==> config.mk <==
export PLATFORM = asap7
export DESIGN_NAME = lgate_tester_flat
export DESIGN_NICKNAME = d
export VERILOG_FILES = /design/src/rtl/lgate_tester_if.sv /design/src/rtl/lgate_tester.sv /design/src/flat_wrapper.sv
export SDC_FILE = /design/constraint.sdc
export NUM_CORES = 1
export LEC_CHECK = 0
export BUFFER_PORTS_ARGS = -buffer_cell BUFx3_ASAP7_75t_R
export CAP_MARGIN = 30
export CORE_MARGIN = 1
export CORE_UTILIZATION = 48
export CORNER = TC
export DETAILED_ROUTE_END_ITERATION = 16
export HOLD_SLACK_MARGIN = 15.0
export PLACE_DENSITY = 0.81
export SETUP_SLACK_MARGIN = 50.0
export SLEW_MARGIN = 5
export SYNTH_ARGS = -nofsm -noshare
export SYNTH_HDL_FRONTEND = slang
export SYNTH_SLANG_ARGS = --single-unit
==> constraint.sdc <==
# times in ps, capacitances in fF
create_clock -name clk -period 310 [get_ports clk]
set_clock_uncertainty 5 [all_clocks]
set_input_delay 15.5 -clock clk [delete_from_list [all_inputs] [get_ports clk]]
set_output_delay 15.5 -clock clk [all_outputs]
set_load 10 [all_outputs]
==> src/rtl/lgate_tester_if.sv <==
// lgate_tester_if -- bundle of the tester's control/status and gate-bank signals.
//   start      : request a test run (sampled only while idle)
//   y_in[6:0]  : gate-bank response {NOT a, XNOR, NOR, NAND, OR, XOR, AND}
//   a_out/b_out: registered stimulus to the gate bank
//   busy, done : run in progress / one-cycle end-of-run pulse
//   pass, err_mask[6:0], fail_count[2:0] : results of the last run
// master = the tester itself, slave = whoever drives start/y_in and reads results.
interface lgate_tester_if;
    logic       start;
    logic [6:0] y_in;
    logic       a_out;
    logic       b_out;
    logic       busy;
    logic       done;
    logic       pass;
    logic [6:0] err_mask;
    logic [2:0] fail_count;

    modport master (
        input  start, y_in,
        output a_out, b_out, busy, done, pass, err_mask, fail_count
    );

    modport slave (
        output start, y_in,
        input  a_out, b_out, busy, done, pass, err_mask, fail_count
    );
endinterface

==> src/rtl/lgate_tester.sv <==
// lgate_tester -- exhaustive two-input logic-gate bank tester.
// Applies the four vectors {a,b} = 00,01,10,11, waits SETTLE cycles after each,
// then compares the 7-bit gate response with the ideal response and accumulates
// an error mask and a count of failing vectors.
// Ports:
//   clk : rising-edge clock
//   rst : synchronous active-high reset
//   bus : lgate_tester_if.master (start, y_in in; a_out, b_out, busy, done,
//         pass, err_mask, fail_count out -- all outputs registered)
// Parameter SETTLE: wait cycles per vector, legal range 1..15.
module lgate_tester #(
    parameter int unsigned SETTLE = 2
) (
    input  logic           clk,
    input  logic           rst,
    lgate_tester_if.master bus
);

    typedef enum logic [1:0] {
        ST_IDLE   = 2'd0,
        ST_SETTLE = 2'd1,
        ST_CHECK  = 2'd2,
        ST_DONE   = 2'd3
    } state_t;

    localparam logic [3:0] SETTLE_LAST = 4'(SETTLE - 1);

    // Ideal gate-bank response for inputs a, b (bit 6..0).
    function automatic logic [6:0] expected_resp(input logic a, input logic b);
        return {~a, ~(a ^ b), ~(a | b), ~(a & b), a | b, a ^ b, a & b};
    endfunction

    state_t     state_q, state_d;
    logic [1:0] idx_q, idx_d;
    logic [3:0] cnt_q, cnt_d;
    logic       a_q, a_d;
    logic       b_q, b_d;
    logic       busy_q, busy_d;
    logic       done_q, done_d;
    logic       pass_q, pass_d;
    logic [6:0] err_q, err_d;
    logic [2:0] fcnt_q, fcnt_d;
    logic [6:0] diff_s;
    logic [1:0] idx_next_s;

    // Next-state and next-output computation.
    always_comb begin
        state_d    = state_q;
        idx_d      = idx_q;
        cnt_d      = cnt_q;
        a_d        = a_q;
        b_d        = b_q;
        pass_d     = pass_q;
        err_d      = err_q;
        fcnt_d     = fcnt_q;
        // a_out/b_out are the vector under test, so they give the expected value.
        diff_s     = bus.y_in ^ expected_resp(a_q, b_q);
        idx_next_s = idx_q + 2'd1;

        case (state_q)
            ST_IDLE: begin
                if (bus.start) begin
                    idx_d   = 2'd0;
                    a_d     = 1'b0;
                    b_d     = 1'b0;
                    err_d   = 7'd0;
                    fcnt_d  = 3'd0;
                    pass_d  = 1'b0;
                    cnt_d   = 4'd0;
                    state_d = ST_SETTLE;
                end else begin
                    state_d = ST_IDLE;
                end
            end
            ST_SETTLE: begin
                cnt_d = cnt_q + 4'd1;
                if (cnt_q == SETTLE_LAST) begin
                    state_d = ST_CHECK;
                end else begin
                    state_d = ST_SETTLE;
                end
            end
            ST_CHECK: begin
                err_d = err_q | diff_s;
                // At most four vectors per run, saturate anyway so it can never wrap.
                if ((diff_s != 7'd0) && (fcnt_q < 3'd4)) begin
                    fcnt_d = fcnt_q + 3'd1;
                end else begin
                    fcnt_d = fcnt_q;
                end
                if (idx_q != 2'd3) begin
                    idx_d   = idx_next_s;
                    a_d     = idx_next_s[1];
                    b_d     = idx_next_s[0];
                    cnt_d   = 4'd0;
                    state_d = ST_SETTLE;
                end else begin
                    // Pass uses the mask including the last vector's contribution.
                    pass_d  = (err_d == 7'd0);
                    state_d = ST_DONE;
                end
            end
            ST_DONE: begin
                state_d = ST_IDLE;
            end
            default: begin
                state_d = ST_IDLE;
            end
        endcase

        // busy/done are registered versions of the state being entered.
        busy_d = (state_d == ST_SETTLE) || (state_d == ST_CHECK);
        done_d = (state_d == ST_DONE);
    end

    // State and output registers with synchronous reset.
    always_ff @(posedge clk) begin
        if (rst) begin
            state_q <= ST_IDLE;
            idx_q   <= 2'd0;
            cnt_q   <= 4'd0;
            a_q     <= 1'b0;
            b_q     <= 1'b0;
            busy_q  <= 1'b0;
            done_q  <= 1'b0;
            pass_q  <= 1'b0;
            err_q   <= 7'd0;
            fcnt_q  <= 3'd0;
        end else begin
            state_q <= state_d;
            idx_q   <= idx_d;
            cnt_q   <= cnt_d;
            a_q     <= a_d;
            b_q     <= b_d;
            busy_q  <= busy_d;
            done_q  <= done_d;
            pass_q  <= pass_d;
            err_q   <= err_d;
            fcnt_q  <= fcnt_d;
        end
    end

    assign bus.a_out      = a_q;
    assign bus.b_out      = b_q;
    assign bus.busy       = busy_q;
    assign bus.done       = done_q;
    assign bus.pass       = pass_q;
    assign bus.err_mask   = err_q;
    assign bus.fail_count = fcnt_q;

endmodule

==> src/flat_wrapper.sv <==
// flat-port wrapper written by rule: the top's interface ports become plain ports
module lgate_tester_flat 
#(
    parameter int unsigned SETTLE = 2
)
  (clk, rst, bus_start, bus_y_in, bus_a_out, bus_b_out, bus_busy, bus_done, bus_pass, bus_err_mask, bus_fail_count);
  lgate_tester_if bus_i ();
  input  logic clk;
  input  logic rst;
  input wire logic [$bits(bus_i.start)-1:0] bus_start;
  input wire logic [$bits(bus_i.y_in)-1:0] bus_y_in;
  output wire logic [$bits(bus_i.a_out)-1:0] bus_a_out;
  output wire logic [$bits(bus_i.b_out)-1:0] bus_b_out;
  output wire logic [$bits(bus_i.busy)-1:0] bus_busy;
  output wire logic [$bits(bus_i.done)-1:0] bus_done;
  output wire logic [$bits(bus_i.pass)-1:0] bus_pass;
  output wire logic [$bits(bus_i.err_mask)-1:0] bus_err_mask;
  output wire logic [$bits(bus_i.fail_count)-1:0] bus_fail_count;
  assign bus_i.start = bus_start;
  assign bus_i.y_in = bus_y_in;
  assign bus_a_out = bus_i.a_out;
  assign bus_b_out = bus_i.b_out;
  assign bus_busy = bus_i.busy;
  assign bus_done = bus_i.done;
  assign bus_pass = bus_i.pass;
  assign bus_err_mask = bus_i.err_mask;
  assign bus_fail_count = bus_i.fail_count;
  lgate_tester #(.SETTLE(SETTLE)) u_core (.clk(clk), .rst(rst), .bus(bus_i));
endmodule
==> metrics.cfg, run 1 <==
[status]
status = complete, no violations

[setup_path]
r2r-start = u_core.idx_q[1]
crit_type = flop to flop
rr_worst_depth = 5
crit_fanout = 8
reg2reg_to = u_core.cnt_q[3]
arrival_ps = 292
crit_required_ps = 343
startpoint_type = flop
rrSetupSlack_ps = 51
endpoint_kind = flop

[clock_tree]
clkSlewWorstSetupHoldPaths_ps = 38
htreeDepth = 1
root_buffer = BUFx2
cts_tree = built
worstSkewPairLatency_ps = 48
cts_buffer_depth = 2
numCtsBuffers = 3
cts_sinks = 21

[sta]
rsz0062_at_grt = yes
hold_ws_ps = 15.1
relSlewSlack_pct = 68.0
fin_tns_setup_ps = 0
fmax_ghz = 3.86
hold_viol = 0
setup-violations-final = 0
slew_viol_final = 0
finalCritPeriodShare_pct = 83.6
worstMarginPinSlew_ps = 103
period_minus_slack_ps = 259

[yosys]
syn_inst = 143
ys_warn_count = 1
ys_seq_elements = 21
synth_cell_types = 30
synth-async-reset-ratio_pct = 0
synth_area_um2 = 17.9
syn_nets = 153
synth_seq_area_share_pct = 34.3
syn_area_per_cell_um2 = 0.125
synth_top_flop_cell = DFFHQNx1

[die]
die_area_um2 = 65.6
die_height_um = 8.10
core_area_um2 = 35.9
io_pins = 25
rows = 22
die_w_um = 8.10
initial_utilization_pct = 49.7

[cells_and_area]
drive_above_1_share_pct = 46.1
nets = 189
antenna_cells = 0
nFillCells = 187
area_delta_synth_final_pct = 24.3

[place]
portBuffers = 24
gp_congestion = 0.497
dpl.hpwl_um = 256

[global_route]
grt_pass1_vias = 1310
grt_pass1_wl_um = 547
gr-total-overflow = 0
grt_use_total_pct = 6.36
grt_max_degree = 17

[hold_path]
worstHoldStart = rst
min_to = u_core.state_q[0]
min_path_cells = 5
hold_path_class = primary input to flop

[pwr]
ir_drop_mv = 2.43
totalPowerFinal_uw = 166
power.leakage_nw = 22.2
p_per_area_nw_per_um2 = 7460

[flow_run]
maxCapViolations = 0

[detailed_routing]
ant_nets = 0
drc_errors = 0
drt_iter0_drc = 49
vias = 1337
first_pass_iters = 4
wl_m3_um = 168
avgViaCountPerCell = 6.02
dr_wl_m4_um = 22
drt_wl_total_um = 330
wire_per_inst_um = 1.49
m2_length_um = 125

[worst max-delay path, cell delays in order, from the launching register on]
cell and delay (ps):
DFFHQNx2 83, NOR2x2 20, OA21x2 32, OR5x1 53
XOR2x2 38, AND2x4 18
[kinds of logic (layout without fill, tap and decap cells)]
group,Yosys count,in the layout,synth area share (%)
buf+inv,33,68,10.0
compound gates,26,26,18.3
xor+xnor,11,11,9.96
simple gates,52,52,27.4
flops,21,21,34.3
[cells in the mapped netlist (3+ instances only)]
cell type  number  area, µm²
AND2x2         13       1.14
AND3x1          7      0.612
AND4x1          7      0.714
AO21x1          3      0.262
AO32x1          6      0.700
DFFHQNx1       21       6.12
INVx1          25       1.09
INVx2           3      0.175
NAND2x1         4      0.350
NOR2x1          5      0.437
OA21x2          4      0.408
OAI21x1         4      0.467
OAI22x1         3      0.437
OR3x1           8      0.700
OR4x1           3      0.306
XNOR2x2         7       1.12
XOR2x2          3      0.481
[through the flow]
| step | setup WS (ps) | area, µm² | cells | utilization [%] |
|---|---|---|---|---|
| after detailed placement | 33.1 | 20.9 | 208 | 58.2 |
| after floorplan | 53.0 | 17.9 | 143 | - |
| after global routing | 48.9 | 22.2 | 222 | 61.8 |
| after global placement | 36.6 | 20.9 | 208 | 58.2 |
| final | 50.8 | 22.2 | 222 | 61.8 |
| after CTS | 53.6 | 22.2 | 222 | 61.7 |
[sequential cells by signal, summed over array words and instances, names as in the netlist]
register               flops
u_core.cnt_q               4
u_core.bus.b_out           1
u_core.idx_q               1
u_core.bus.done            1
u_core.state_q             2
u_core.bus.busy            1
u_core.bus.pass            1
u_core.bus.fail_count      3
u_core.bus.err_mask        7
[layout make-up]
| type | count | area (µm²) | area share, % |
|---|---|---|---|
| Clock buffer | 4 | 0.423 | 1.90 |
| Inverter | 28 | 1.28 | 5.78 |
| Multi-Input combinational cell | 89 | 9.94 | 44.8 |
| Sequential cell | 21 | 6.17 | 27.8 |
| Tap cell | 44 | 1.28 | 5.78 |
| Timing Repair Buffer | 36 | 3.11 | 14.0 |
[power by group]
part | internal [mW] | switching, mW | total (mW)
Combinational | 0.0146 | 0.0175 | 0.0321
Sequential | 0.0825 | 0.00220 | 0.0847
Clock | 0.0235 | 0.0255 | 0.0490
Total | 0.121 | 0.0452 | 0.166
[per-layer routing]
| metal | vias up | share of wire [%] | global-route usage, % |
|---|---|---|---|
| M5 | 0 | 4.2 | 3.21 |
| M6 | 0 | 0 | 0 |
| M2 | 701 | 38 | 13.7 |
| M3 | 62 | 51 | 13.0 |
| M4 | 15 | 6.7 | 1.06 |
| M7 | - | 0 | 0 |
| M1 | 559 | - | - |
[repair_timing]
item	4_1_cts	5_1_grt
setup buffers	5	0
gates resized for setup	3	1
endpoints found under the setup margin	5	1
hold buffers	5	0
hold endpoints to repair	8	0
[worst max path at each step]
stage,cells past startpoint,slack (ps),startpoint,to
after detailed placement,5,33,u_core.bus.b_out,u_core.cnt_q[3]
after global routing,5,49,u_core.idx_q[1],u_core.cnt_q[3]
after floorplan,6,53,u_core.idx_q[1],u_core.bus.fail_count[2]
after global placement,5,37,u_core.bus.b_out,u_core.cnt_q[3]
final,5,51,u_core.idx_q[1],u_core.cnt_q[3]
after CTS,5,54,u_core.idx_q[1],u_core.cnt_q[3]
[cells in the final DEF, fill, tap and decap left out, drive strengths merged, types with 4 or more instances in the layout]
cell type	netlist	layout
AO32	6	6
NOR2	6	6
XNOR2	8	8
BUF	5	40
AND4	7	7
OA21	4	4
NAND2	4	4
OR3	8	8
INV	28	28
AND3	7	7
AND2	14	14
DFFHQN	21	21
OAI21	4	4
(Power assumes the default switching activity.)
==> inputs of run 2 (changes only) <==
clock period = 264 ps   (was 310 ps; I/O delays follow)
==> metrics.cfg, run 2 (synthesis results as in run 1) <==
[status]
status = complete, no violations

[die]
die_height_um = 8.10  ; unchanged
initial_utilization_pct = 49.7  ; unchanged
core_area_um2 = 35.9  ; unchanged
die_w_um = 8.10  ; unchanged
io_pins = 25  ; unchanged
rows = 22  ; unchanged
die_area_um2 = 65.6  ; unchanged

[clock_tree]
numCtsBuffers = 3  ; unchanged
cts_sinks = 21  ; unchanged
cts_tree = built
cts_buffer_depth = 2  ; unchanged
root_buffer = BUFx2
htreeDepth = 1  ; unchanged
clkSlewWorstSetupHoldPaths_ps = 35  ; -3 ps
worstSkewPairLatency_ps = 47  ; about the same

[setup_path]
endpoint_kind = flop
critical-path-max-stage-delay_ps = 80  ; -3 ps
crit_required_ps = 295  ; -48 ps
crit_type = flop to flop
critPathSlowestCell = DFFHQNx2
arrival_ps = 282  ; -10 ps
crit_fanout = 4  ; -4
cp_cell_sequence = BUFx6f -> XNOR2x1 -> AO32x1 -> AO211x2 -> NAND2x2 -> AO33x2
startpoint_type = flop

[place]
dpl.hpwl_um = 264  ; +2.9%
placed_cells = 211  ; +1.4%
portBuffers = 24  ; unchanged
gp_congestion = 0.485  ; -2.4%

[pwr]
ir_drop_mv = 2.65  ; +8.7%
power.leakage_nw = 26.8  ; +21%
p_per_area_nw_per_um2 = 7740  ; +3.7%

[cells_and_area]
nFillCells = 182  ; -2.7%
antenna_cells = 0  ; unchanged
final_common_cell = BUFx3
area_delta_synth_final_pct = 35.9
nets = 203  ; +7.4%
drive_above_1_share_pct = 53.1  ; +7.1 points
largest_reg_flops = 7  ; unchanged
final_cell_mix = BUFx3, INVx1, DFFHQNx1
post-route-util_pct = 67.6  ; +5.8 points
final-instance-count-excl-fill = 236  ; +6.3%

[sta]
hold_viol = 0  ; unchanged
fmax_ghz = 3.98  ; +3.2%
setup-violations-final = 0  ; unchanged
slew_viol_final = 0  ; unchanged
relSlewSlack_pct = 86.3  ; +18 points
finalCritPeriodShare_pct = 95.2  ; +12 points
rsz0062_at_grt = yes
period_minus_slack_ps = 251  ; -7.95 ps
worstMarginPinSlew_ps = 43.9  ; -58.7 ps
fin_tns_setup_ps = 0  ; unchanged

[global_route]
gr-total-overflow = 0  ; unchanged
grt_pass1_wl_um = 617  ; +13%
grt_pass1_vias = 1367  ; +4.4%
grt_max_degree = 13  ; -4
grt_use_total_pct = 7.19  ; +0.83 points

[detailed_routing]
first_pass_iters = 2  ; -2
ant_nets = 0  ; unchanged
avgViaCountPerCell = 6.18  ; +2.6%
drc_errors = 0  ; unchanged
vias = 1458  ; +9.1%
wire_per_inst_um = 1.54  ; +3.5%
drt_iter0_drc = 48  ; -2.0%
drt_wl_total_um = 363  ; +10%

[flow_run]
maxCapViolations = 0  ; unchanged

[hold_path]
hold_path_class = primary input to flop

## run 2: cell types whose count changed in the layout (fill, tap and decap cells not counted), moves of 2 or more
cell | before | now
BUFx6f | 0 | 8
BUFx3 | 30 | 34
INVx2 | 4 | 1
BUFx2 | 8 | 10
NAND2x2 | 0 | 3
NAND2x1 | 4 | 1
AND3x2 | 0 | 2
INVx3 | 0 | 2
AND3x1 | 7 | 4
## run 2: routing by layer
| metal | global-route usage [%] | share of wire, % | wire length (µm) | up-vias |
|---|---|---|---|---|
| M2 | 15.7 | 38 | 137 | 758 |
| M3 | 14.9 | 50 | 180 | 97 |
| M1 | - | - | - | 588 |
| M4 | 1.50 | 8.8 | 32 | 15 |
| M7 | 0 | 0 | 0 | - |
| M5 | 2.82 | 3.6 | 13 | 0 |
| M6 | 0 | 0 | 0 | 0 |
## run 2: power by group
part,leakage [nW],total (mW),switching (mW),internal [mW]
Combinational,21.8,0.0444,0.0225,0.0219
Sequential,4.73,0.0994,0.00255,0.0969
Clock,0.273,0.0440,0.0285,0.0155
Total,26.8,0.188,0.0536,0.134
## run 2: worst max-delay path, delay by kind of cell, from the launching register on
kind	cells	cell delay (ps)
and+or+nand+nor	1	13
DFF	1	80
AOI/OAI and AO/OA	3	94
buffers and inverters	1	28
xor gates and xnor gates	1	19
## run 2: repair_timing
| item | in CTS | in global routing |
|---|---|---|
| setup buffers | 13 | 2 |
| resized for setup | 9 | 7 |
| hold buffers | 6 | 0 |
| hold endpoints to repair | 9 | 0 |
| pin swaps | 16 | 5 |
| setup endpoints to repair | 15 | 17 |
## run 2: final timing paths
check	from	to	slack, ps	depth (start not counted)
worst max-delay path	u_core.bus.b_out	u_core.bus.fail_count[2]	13	6
worst min-delay path	bus_y_in[5]	u_core.bus.pass	20	4
worst max register to register	u_core.bus.b_out	u_core.bus.fail_count[2]	13	6
worst min register to register	u_core.cnt_q[2]	u_core.cnt_q[2]	65	2
## run 2: metrics by stage
step | hold slack [ps] | setup slack [ps] | power (mW) | area [µm²]
global route | 18.2 | 7.05 | 0.193 | 24.3
global placement | 36.9 | -1.38 | 0.141 | 21.6
CTS | 18.7 | 13.3 | 0.187 | 23.9
finish | 19.9 | 12.8 | 0.188 | 24.3
detailed placement | 37.3 | -5.69 | 0.141 | 21.6
floorplan | 15.3 | 20.5 | 0.131 | 18.1
## run 2: final cells by class
type | instances | area (µm²) | share of cell area, %
multi-input combinational | 89 | 10.3 | 42.5
sequential | 21 | 6.15 | 25.3
tap | 44 | 1.28 | 5.29
timing repair buffer | 50 | 4.81 | 19.8
clock buffer | 4 | 0.292 | 1.20
inverter | 28 | 1.41 | 5.83
==> inputs of run 3 (changes only) <==
SETUP_SLACK_MARGIN = 40.0   (was 50.0)
==> metrics.cfg, run 3 (synthesis results as in run 1) <==
[sta]
finalCritPeriodShare_pct = 94.0  ; -1.2 points
worstMarginPinSlew_ps = 108  ; +64.2 ps
rsz0062_at_grt = yes
setup-violations-final = 0  ; unchanged
relSlewSlack_pct = 66.2  ; -20 points
hold_viol = 0  ; unchanged
slew_viol_final = 0  ; unchanged
fmax_ghz = 4.03  ; +1.2%
fin_tns_setup_ps = 0  ; unchanged
period_minus_slack_ps = 248  ; -3.08 ps

[setup_path]
crit_start = u_core.idx_q[1]
crit_fanout = 6  ; +2
crit_family = simple AND/OR/NAND/NOR gates
cp-endpoint = u_core.cnt_q[3]
rr_worst_depth = 6  ; unchanged
cp_cell_sequence = BUFx6f -> NOR2x2 -> OA21x2 -> OR5x1 -> XOR2x2 -> AND2x4
reg2reg_to = u_core.cnt_q[3]
crit_required_ps = 296  ; about the same
crit_type = flop to flop
rrSetupSlack_ps = 16  ; +3 ps
critPathSlowestCell = DFFHQNx1
worst-path-buf-inv = 1  ; unchanged
endpoint_kind = flop
critical_path_depth = 6  ; unchanged
r2r-start = u_core.idx_q[1]
startpoint_type = flop
arrival_ps = 281  ; -2 ps
critical-path-max-stage-delay_ps = 61  ; -19 ps

[die]
die_area_um2 = 65.6  ; unchanged
die_height_um = 8.10  ; unchanged
die_w_um = 8.10  ; unchanged
initial_utilization_pct = 49.7  ; unchanged
core_area_um2 = 35.9  ; unchanged
rows = 22  ; unchanged
io_pins = 25  ; unchanged

[detailed_routing]
wire_per_inst_um = 1.54  ; about the same
drt_iter0_drc = 25  ; -48%
avgViaCountPerCell = 6.20  ; +0.30%
first_pass_iters = 3  ; +1
drc_errors = 0  ; unchanged
vias = 1419  ; -2.7%
drt_wl_total_um = 352  ; -3.0%
ant_nets = 0  ; unchanged

[cells_and_area]
nFillCells = 174  ; -4.4%
antenna_cells = 0  ; unchanged
final_common_cell = BUFx3
final_cell_mix = BUFx3, INVx1, DFFHQNx1
largest_reg_flops = 7  ; unchanged
seqCellArea_um2 = 6.15  ; unchanged
nets = 196  ; -3.4%
area_delta_synth_final_pct = 30.9
drive_above_1_share_pct = 50.3  ; -2.9 points
multi_input_area_um2 = 10.2  ; -0.85%

[clock_tree]
clkSlewWorstSetupHoldPaths_ps = 37  ; about the same
cts_tree = built
htreeDepth = 1  ; unchanged
worstSkewPairLatency_ps = 48  ; about the same
numCtsBuffers = 3  ; unchanged
root_buffer = BUFx2
cts_buffer_depth = 2  ; unchanged
cts_sinks = 21  ; unchanged

[hold_path]
hold_path_class = primary input to flop
min_path_cells = 4  ; unchanged

[pwr]
ir_drop_mv = 2.77  ; +4.5%
p_per_area_nw_per_um2 = 8410  ; +8.6%
power.leakage_nw = 24.8  ; -7.5%
totalPowerFinal_uw = 197  ; +4.6%

[global_route]
gr-total-overflow = 0  ; unchanged
grt_use_total_pct = 6.63  ; -0.56 points
grt_max_degree = 17  ; +4
grt_pass1_wl_um = 562  ; -8.9%
grt_pass1_vias = 1317  ; -3.7%

[place]
portBuffers = 24  ; unchanged
gp_congestion = 0.514  ; +6.1%
dpl.hpwl_um = 269  ; +2.1%

[status]
status = complete, no violations

[flow_run]
maxCapViolations = 0  ; unchanged

## run 3: cell count changes in the layout (fill, tap and decap cells not counted), sizes merged
cell / delta
BUF: -7
## run 3: how the worst min path moves through the flow
stage                startpoint           endpoint  slack [ps]
floorplan                   rst    u_core.bus.busy          15
global placement            rst  u_core.state_q[0]          36
detailed placement          rst    u_core.bus.busy          36
CTS                 bus_y_in[5]    u_core.bus.pass          17
global route        bus_y_in[5]    u_core.bus.pass          17
finish              bus_y_in[5]    u_core.bus.pass          19
## run 3: worst register-to-register path: stages (launching register included)
cell and delay [ps]:
DFFHQNx1 61, BUFx6f 25, NOR2x2 14, OA21x2 32, OR5x1 46, XOR2x2 37
AND2x4 18
## run 3: where the power goes
group	leakage, nW	switching, mW	total, mW	internal, mW
Clock	0.512	0.0292	0.0568	0.0276
Sequential	4.73	0.00255	0.0994	0.0968
Combinational	19.6	0.0215	0.0404	0.0188
Total	24.8	0.0533	0.197	0.143
## run 3: through the flow
| stage | hold slack, ps | instance area, µm² | std cells | utilization [%] | setup WS, ps |
|---|---|---|---|---|---|
| 2_1_floorplan | 15.3 | 18.0 | 143 | - | 20.4 |
| 3_3_place_gp | 35.9 | 21.6 | 213 | 60.0 | 15.2 |
| 3_5_place_dp | 36.1 | 21.6 | 213 | 60.0 | 11.6 |
| 4_1_cts | 17.5 | 22.8 | 226 | 63.6 | 15.4 |
| 5_1_grt | 17.3 | 23.4 | 229 | 65.1 | 12.4 |
| 6_report | 19.5 | 23.4 | 229 | 65.1 | 15.9 |
## run 3: final cells by class
| cell class | count | area share, % |
|---|---|---|
| clock buffer | 4 | 1.81 |
| tap | 44 | 5.49 |
| sequential | 21 | 26.3 |
| multi-input combinational | 89 | 43.8 |
| timing repair buffer | 43 | 16.7 |
| inverter | 28 | 5.92 |
## run 3: layer usage
metal / share of wire [%] / global-route usage (%) / vias to the layer above / wire (µm)
M5: 4.0 / 3.01 / 0 / 14
M4: 9.4 / 1.50 / 14 / 33
M3: 49 / 13.3 / 92 / 172
M7: 0 / 0 / - / 0
M6: 0 / 0 / 0 / 0
M1: - / - / 573 / -
M2: 37 / 14.6 / 740 / 131
## run 3: what timing repair did
action	in CTS	in global routing
setup endpoints to repair	12	14
setup buffers	3	3
endpoints found under the hold margin	9	0
hold buffers	6	0
gates resized for setup	5	6
pin swaps	4	4
